**config.mk**
```make
export PLATFORM = ihp-sg13g2
export DESIGN_NAME = rpn_evaluator
export DESIGN_NICKNAME = d
export VERILOG_FILES = /design/src/rtl/rpn_evaluator.sv
export SDC_FILE = /design/constraint.sdc
export NUM_CORES = 1
export LEC_CHECK = 0
export ABC_AREA = 1
export BUFFER_PORTS_ARGS = -buffer_cell sg13g2_buf_2
export CAP_MARGIN = 10
export CORE_MARGIN = 20
export CORE_UTILIZATION = 60
export DETAILED_ROUTE_END_ITERATION = 8
export GPL_TIMING_DRIVEN = 1
export PLACE_DENSITY = 0.77
export SYNTH_ARGS = -nofsm -noshare
export SYNTH_HDL_FRONTEND = slang
export SYNTH_SLANG_ARGS = --single-unit
```
**constraint.sdc**
```tcl
create_clock -name clk -period 4.19 [get_ports clk]
set_input_delay 0.838 -clock clk [delete_from_list [all_inputs] [get_ports clk]]
set_output_delay 0.838 -clock clk [all_outputs]
set_load 0.03 [all_outputs]
```
**src/rtl/rpn_evaluator.sv**
```systemverilog
// rpn_evaluator: evaluates a postfix token queue on an operand stack with a multicycle signed divider
module rpn_evaluator #(
  parameter int WIDTH = 16,
  parameter int DEPTH = 8
) (
  input  logic             clk,
  input  logic             rst_n,
  input  logic             start,
  input  logic [3:0]       queue_token,
  output logic             rd_en,
  output logic             busy,
  output logic             done,
  output logic [WIDTH-1:0] result,
  output logic [2:0]       err_code
);
  localparam int AW = DEPTH > 1 ? $clog2(DEPTH) : 1;
  localparam int SW = $clog2(DEPTH + 1);
  localparam int CW = $clog2(WIDTH);
  typedef enum logic [2:0] {IDLE, FETCH, DECODE, DIVIDE, DIVWB} state_t;
  state_t state, state_n;
  logic [WIDTH-1:0] stack [DEPTH];
  logic [SW-1:0] sp;
  logic [3:0] tok;
  logic [4:0] tok_cnt;
  logic [AW-1:0] i1, i2, wa;
  logic [WIDTH-1:0] a, b, alu, q, dvd, dvs, rem, wd;
  logic [WIDTH:0] shl, diff;
  logic [CW-1:0] cnt;
  logic neg, fin, we;
  logic [2:0] err;
  assign rd_en = state == FETCH;
  assign busy = state != IDLE;
  assign i1 = AW'(sp - 1'b1);
  assign i2 = AW'(sp - 2'd2);
  assign a = stack[i2];
  assign b = stack[i1];
  assign alu = tok == 4'hA ? a + b : tok == 4'hB ? a - b : a * b;
  assign shl = {rem, dvd[WIDTH-1]};
  assign diff = shl - {1'b0, dvs};
  assign q = neg ? -dvd : dvd;
  assign we = (state == DECODE && err == 3'd0 && !fin && tok < 4'hD) || state == DIVWB;
  assign wa = tok < 4'hA ? AW'(sp) : i2;
  assign wd = state == DIVWB ? q : tok < 4'hA ? WIDTH'(tok) : alu;
  always_ff @(posedge clk) begin
    if (!rst_n) state <= IDLE;
    else state <= state_n;
  end
  always_comb begin
    state_n = state;
    err = 3'd0;
    fin = 1'b0;
    case (state)
      IDLE:   state_n = start ? FETCH : IDLE;
      FETCH:  state_n = DECODE;
      DECODE: begin
        if (tok != 4'hE && tok_cnt == 5'd16) err = 3'd4;
        else if (tok < 4'hA) err = sp == SW'(DEPTH) ? 3'd2 : 3'd0;
        else if (tok < 4'hE) err = sp < SW'(2) ? 3'd1 : (tok == 4'hD && b == '0) ? 3'd3 : 3'd0;
        else if (tok == 4'hE) begin
          fin = sp == SW'(1);
          err = fin ? 3'd0 : 3'd4;
        end
        else err = 3'd4;
        state_n = (err != 3'd0 || fin) ? IDLE : tok == 4'hD ? DIVIDE : FETCH;
      end
      DIVIDE: state_n = cnt == CW'(WIDTH - 1) ? DIVWB : DIVIDE;
      DIVWB:  state_n = FETCH;
      default: state_n = IDLE;
    endcase
  end
  always_ff @(posedge clk) begin
    if (!rst_n) begin
      sp <= '0;
      tok <= '0;
      tok_cnt <= '0;
      result <= '0;
      err_code <= '0;
      done <= 1'b0;
    end else begin
      done <= state == DECODE && (err != 3'd0 || fin);
      if (state == IDLE && start) begin
        sp <= '0;
        tok_cnt <= '0;
        result <= '0;
        err_code <= '0;
      end
      if (state == FETCH) begin
        tok <= queue_token;
        tok_cnt <= tok_cnt + 1'b1;
      end
      if (state == DECODE && err != 3'd0) begin
        err_code <= err;
        result <= '0;
      end
      if (fin) result <= stack[0];
      if (we) sp <= tok < 4'hA ? sp + 1'b1 : sp - 1'b1;
    end
  end
  // Divider operands are captured on every DECODE; only a D token goes on to use them.
  always_ff @(posedge clk) begin
    if (we) stack[wa] <= wd;
    if (state == DECODE) begin
      dvd <= a[WIDTH-1] ? -a : a;
      dvs <= b[WIDTH-1] ? -b : b;
      rem <= '0;
      neg <= a[WIDTH-1] ^ b[WIDTH-1];
      cnt <= '0;
    end
    if (state == DIVIDE) begin
      rem <= diff[WIDTH] ? shl[WIDTH-1:0] : diff[WIDTH-1:0];
      dvd <= {dvd[WIDTH-2:0], ~diff[WIDTH]};
      cnt <= cnt + 1'b1;
    end
  end
endmodule

```
==> results.md, run 1 <==
* Leakage at 1.40 uW
* Worst Setup End Kind: flop
* Post-DP HPWL at 65.3 mm
* Number of max-slew violations in the final report at 0
* Minimum setup slack in the final design at 0.148 ns
* Count of endpoints failing setup in the final report at 0
* Post-layout net count at 3352
* Worst Min Path Start: tok_cnt[4]
* Antenna diode instance count at 0
* CTS max path bufs at 3
* Final hold vios at 0
* Clock edge transition at the registers on the reported setup and hold paths at 0.03 ns
* Die footprint at 81100 sq um
* Most used standard cell by instance count after synthesis: sg13g2_nand2_1
* Overall routing resource usage at 0.126
* Number of global-route vias before repair at 18300
* CTS H-tree depth at 2
* Post-layout total power at 5710 uW
* Synth Instances at 2882
* Post-detailed-route wirelength per cell at 24.5 um
* Slowest cell delay on critical path at 0.22 ns
* Max-Cap Viols at 0
* Relative max-transition margin at 0.678
* Mean Syn Cell Area at 12.5 sq um
* Hold Buf Count CTS at 0
* Global placement routability congestion at 0.572
* Post-detailed-route via-to-cell ratio at 6.03
* Share of post-route cells with drive strength above 1 at 0.139
* Critical Path Fanout Max at 8
* Run status: finished clean
* DRT antenna net count at 0
* Wire length after detailed routing at 81.9 mm
* Shortest clock period the worst path allows after layout at 4.04 ns
* Initial standard-cell utilization of the core at 0.609
* CP Data Required Time at 4.38 ns
* CTS Buf Count at 33
* Most frequent cell on the critical path: sg13g2_nand2_2
* Maximum number of pins on one net before global-route repair at 9
* Class of the worst hold path: reg -> reg
* Reg2Reg Launch Point: sp[1]
* Number of rows created at floorplan at 64
* I/O pin count at 29
* Area of placed instances at 36900 sq um
* Number of design-rule violations left by the first detailed-router iteration at 1488
* First-pass GRT wire length at 122 mm
* Slew @ Worst Pin at 0.806 ns
* Critical path class: reg -> reg
* Layout Area Growth over Synthesis at 11.6%
* Top-area cell type share of the netlist area at 0.296
* Floorplan die width at 285 um
* RSZ-0062 raised after global routing: true
* Core area at 59100 sq um
* Clk Latency, worst-skew pair at 0.31 ns
* Primary FF master, synth: sg13g2_dfrbpq_1
* Num Clock Sinks at 217
* Cell type with the highest aggregate area in the netlist: sg13g2_dfrbpq_1
* Vias at 20200
* Max-fanout violation count at 0
* Final cell area excluding filler cells at 40100 sq um
* Clock root cell: sg13g2_buf_8
* FF+latch count, synth at 217
* Die Span Y at 285 um
* Max Freq at 0.247 GHz
* Grt ovf at 0
* Synthesized cell area at 36000 sq um
* Power Dens Cells at 142 nW/um^2
* Element type at the critical path start: flop
* Top cells by count, synth: 542 x sg13g2_nand2_1, 372 x sg13g2_nor2_1, 273 x sg13g2_inv_1, 217 x sg13g2_dfrbpq_1, 197 x sg13g2_o21ai_1
* Total iterations of the first detailed-routing run at 4
* Crit share post-route at 0.965
* Setup crit start: sp[1]
* Number of remaining DRC errors at 0
* Initial antenna violation count at 0
* Cell with the largest stage delay on the worst path: sg13g2_dfrbpq_2
* CTS tree: done
* Pre-CTS setup slack at -0.139 ns
* Critical path arrival at 4.23 ns
* Warning count from the yosys run at 1
* Register area share after synthesis at 0.296
* Unique cell type count in the Yosys netlist at 37
* Tap cell count at 0
* Most area-consuming cells after synthesis: sg13g2_dfrbpq_1 30%, sg13g2_nand2_1 11%, sg13g2_nor2_1 7.5%
* Number of input and output port buffers inserted at 28
* Core occupancy in the finished layout at 0.679
* IR drop worst, VDD at 3750 uV
* Clk_skew at 0.00876 ns
## final timing paths
kind	slack, ns	endpoint	cells past startpoint
hold reg to reg	0.29	tok_cnt[4]	1
setup / recovery	0.15	stack[5][15]	35
setup reg to reg	0.15	stack[5][15]	35
hold / removal	0.29	tok_cnt[4]	1
## critical path: cells and delay by family, from the launching register on
family	cells	cell delay (ns)
buffers and inverters	8	0.91
XOR/XNOR	12	1.87
AO/OA/AOI/OAI	2	0.12
AND/OR/NAND/NOR	13	0.78
flip-flops	1	0.22
## cells in the final DEF (no fill, tap or decap), types with 42 or more instances in the layout
master and n:
sg13g2_buf_1 246, sg13g2_nand2_1 507, sg13g2_inv_1 270, sg13g2_tiehi 217, sg13g2_buf_2 76, sg13g2_nand3_1 169, sg13g2_buf_8 50, sg13g2_nand2_2 137
sg13g2_mux2_1 42, sg13g2_nand2b_1 50, sg13g2_xnor2_1 165, sg13g2_nor2_2 56, sg13g2_xor2_1 54, sg13g2_dfrbpq_1 215, sg13g2_nor2_1 352, sg13g2_a21oi_1 177
sg13g2_o21ai_1 197, sg13g2_a22oi_1 75
## kinds of logic (layout without fill, tap and decap cells)
logic type	Yosys count	after routing	synth area share
other	1	217	0.000202
multiplexers	42	42	0.0212
XOR/XNOR	219	219	0.0884
AND/OR/NAND/NOR	1415	1415	0.323
buffers and inverters	488	735	0.137
AO/OA/AOI/OAI	500	500	0.135
flip-flops	217	217	0.296
## cell type report
cell class | count | area [sq um]
Multi-Input combinational cell | 2176 | 20700
Fill cell | 3101 | 19000
Sequential cell | 217 | 10600
Timing Repair Buffer | 394 | 3930
Inverter | 306 | 1850
Tie cell | 217 | 1570
Clock buffer | 34 | 1430
Clock inverter | 1 | 5.44
## routing by layer
layer / global-route usage / vias up / share of wire / wire (um)
Metal5: 0 / - / 0.0010 / 86
Metal4: 0.00747 / 24 / 0.088 / 7180
Metal3: 0.192 / 1089 / 0.41 / 33800
Metal2: 0.321 / 8997 / 0.50 / 40800
Metal1: - / 10100 / - / -
## through the flow
step,TNS [ns],hold WS [ns],std cells
after floorplan,0,0.263,3098
after global placement,0,0.280,3191
after detailed placement,-3.60,0.279,3191
after CTS,0,0.287,3232
after global routing,-2.52,0.309,3345
final,0,0.288,3345
## report_power, final
part           switching [uW]  internal, uW  total, uW
registers                 103          3050       3160
logic                     541           316        858
clock network             609          1090       1700
total                    1250          4460       5710
## state kept, by name, summed over array words and instances, names as in the netlist
| signal | cells |
|---|---|
| result | 16 |
| tok_cnt | 5 |
| dvd | 16 |
| state | 3 |
| stack | 128 |
| tok | 4 |
| dvs | 16 |
| rem | 16 |
| err_code | 3 |
| sp | 4 |
| done | 1 |
| cnt | 4 |
| neg | 1 |
## timing repair
| action | in CTS | in global routing |
|---|---|---|
| hold endpoints to repair | 0 | 0 |
| gates resized for setup | 8 | 172 |
| pin swaps | 2 | 99 |
| setup endpoints to repair | 41 | 134 |
| setup buffers | 6 | 117 |
No activity file was read; power rests on OpenSTA's default activity.
==> run 2, diff against run 1 <==
CELL_PAD_IN_SITES_DETAIL_PLACEMENT = 0   (was unset)
CELL_PAD_IN_SITES_GLOBAL_PLACEMENT = 1   (was unset)
CORE_UTILIZATION = 54   (was 60)
PLACE_DENSITY = 0.88   (was 0.77)
clock period = 5.2 ns   (was 4.19 ns; I/O delays follow)
==> results.md, run 2 (same netlist as run 1, synthesis figures left out) <==
* RSZ-0062 raised after global routing: false
* First-pass GRT wire length at 122 mm
* Clock root cell: sg13g2_buf_8
* Share of post-route cells with drive strength above 1 at 0.0866
* CTS H-tree depth at 2
* Count of cells resized by post-cts repair at 0
* Tap cell count at 0
* Max-fanout violation count at 0
* Run status: finished clean
* Top Family by Delay on Critical Path: simple AND/OR/NAND/NOR gates
* Post-CTS Setup Bufs at 0
* Wire length after detailed routing at 80.1 mm
* Shortest clock period the worst path allows after layout at 4.80 ns
* Die Span Y at 298 um
* Max Freq at 0.208 GHz
* Element type at the critical path start: flop
* Number of rows created at floorplan at 67
* Layout Area Growth over Synthesis at 3.84%
* Most common cell after layout, fill and taps aside: sg13g2_nand2_1
* Post-detailed-route via-to-cell ratio at 6.04
* IR drop worst, VDD at 8650 uV
* Post-DP HPWL at 66.2 mm
* Total iterations of the first detailed-routing run at 5
* Commonest non-fill, non-tap cells in the layout: 542 x sg13g2_nand2_1, 371 x sg13g2_nor2_1, 273 x sg13g2_inv_1
* Hold Buf Count CTS at 0
* CTS Buf Count at 33
* Power Dens Cells at 121 nW/um^2
* CP Data Required Time at 5.39 ns
* Number of max-slew violations in the final report at 0
* Critical path class: reg -> reg
* FF/Latch Area at 10600 sq um
* Cell with the largest stage delay on the worst path: sg13g2_o21ai_1
* Worst Setup End Kind: flop
* Initial standard-cell utilization of the core at 0.551
* Slew @ Worst Pin at 0.726 ns
* Clk Latency, worst-skew pair at 0.31 ns
* Critical path buffers and inverters at 5
* Number of design-rule violations left by the first detailed-router iteration at 1244
* Slowest cell delay on critical path at 0.56 ns
* Antenna diode instance count at 0
* Number of flip-flops under the largest register name at 128
* Sum of negative setup slack at 0 ns
* Number of global-route vias before repair at 17800
* I/O pin count at 29
* Class of the worst hold path: reg -> reg
* Num Clock Sinks at 217
* Core area at 65300 sq um
* Layout filler cell count at 3792
* CTS max path bufs at 3
* Post-layout net count at 3149
* Relative max-transition margin at 0.711
* DRT antenna net count at 0
* Count of endpoints failing setup in the final report at 0
* Final cell area excluding filler cells at 37400 sq um
* Clock edge transition at the registers on the reported setup and hold paths at 0.03 ns
* Combined area of the multi-input logic cells at 20400 sq um
* Final hold vios at 0
* Leakage at 1.89 uW
* Initial antenna violation count at 0
* Grt ovf at 0
* Biggest register: stack
* Number of input and output port buffers inserted at 28
* Post-detailed-route wirelength per cell at 25.5 um
* Global placement routability congestion at 0.521
* Clk_skew at 0.0128 ns
* Critical Path Fanout Max at 8
* Die footprint at 88900 sq um
* Critical path arrival at 4.99 ns
* Maximum number of pins on one net before global-route repair at 9
* Floorplan die width at 298 um
* Max-Cap Viols at 0
* Overall routing resource usage at 0.115
* CTS tree: done
* Most frequent cell on the critical path: sg13g2_nand2_2
* Crit share post-route at 0.923
* Vias at 19000
* Reg-to-reg slack, setup at 0.40 ns
* Area of placed instances at 35900 sq um
* Number of remaining DRC errors at 0
run 2: cell count changes in the layout (fill, tap and decap cells not counted), moves of 19 or more:
cell / delta
sg13g2_buf_8: -45
sg13g2_buf_4: -26
sg13g2_nor2_1: +19
sg13g2_nand2_2: -35
sg13g2_nor2_2: -19
sg13g2_buf_1: -88
sg13g2_buf_2: -44
sg13g2_nand2_1: +35
run 2: worst paths after layout:
path,startpoint,end,cells after the start
min reg2reg,tok_cnt[4],tok_cnt[4],1
max reg2reg,sp[0],stack[3][15],34
max,sp[0],stack[3][15],34
min,tok_cnt[4],tok_cnt[4],1
run 2: final cells by class:
type | instances | area share
Timing Repair Buffer | 191 | 0.0389
Inverter | 306 | 0.0490
Tie cell | 217 | 0.0422
Multi-Input combinational cell | 2176 | 0.547
Clock inverter | 1 | 0.000194
Sequential cell | 217 | 0.285
Clock buffer | 34 | 0.0384
run 2: metrics by stage:
stage / util / hold slack (ns) / setup slack [ns] / power, uW / instances
after floorplan: - / 0.263 / 1.79 / 3040 / 3098
after global placement: 0.550 / 0.285 / 0.599 / 3150 / 3107
after detailed placement: 0.550 / 0.292 / 0.492 / 3170 / 3107
after CTS: 0.572 / 0.300 / 0.474 / 4530 / 3142
after global routing: 0.572 / 0.319 / 0.0102 / 4680 / 3142
final: 0.572 / 0.297 / 0.401 / 4540 / 3142
run 2: power by group:
| part | switching, uW | internal [uW] | total, uW |
|---|---|---|---|
| clock | 497 | 877 | 1380 |
| combinational | 413 | 208 | 621 |
| sequential | 81.1 | 2460 | 2540 |
run 2: metal layers:
| metal | track usage | wire (um) | vias to the layer above | part of all wire |
|---|---|---|---|---|
| Metal1 | - | - | 9643 | - |
| Metal2 | 0.291 | 40400 | 8535 | 0.50 |
| Metal3 | 0.177 | 34000 | 790 | 0.42 |
| Metal4 | 0.00510 | 5620 | 16 | 0.070 |
| Metal5 | 0 | 76 | - | 0.00095 |
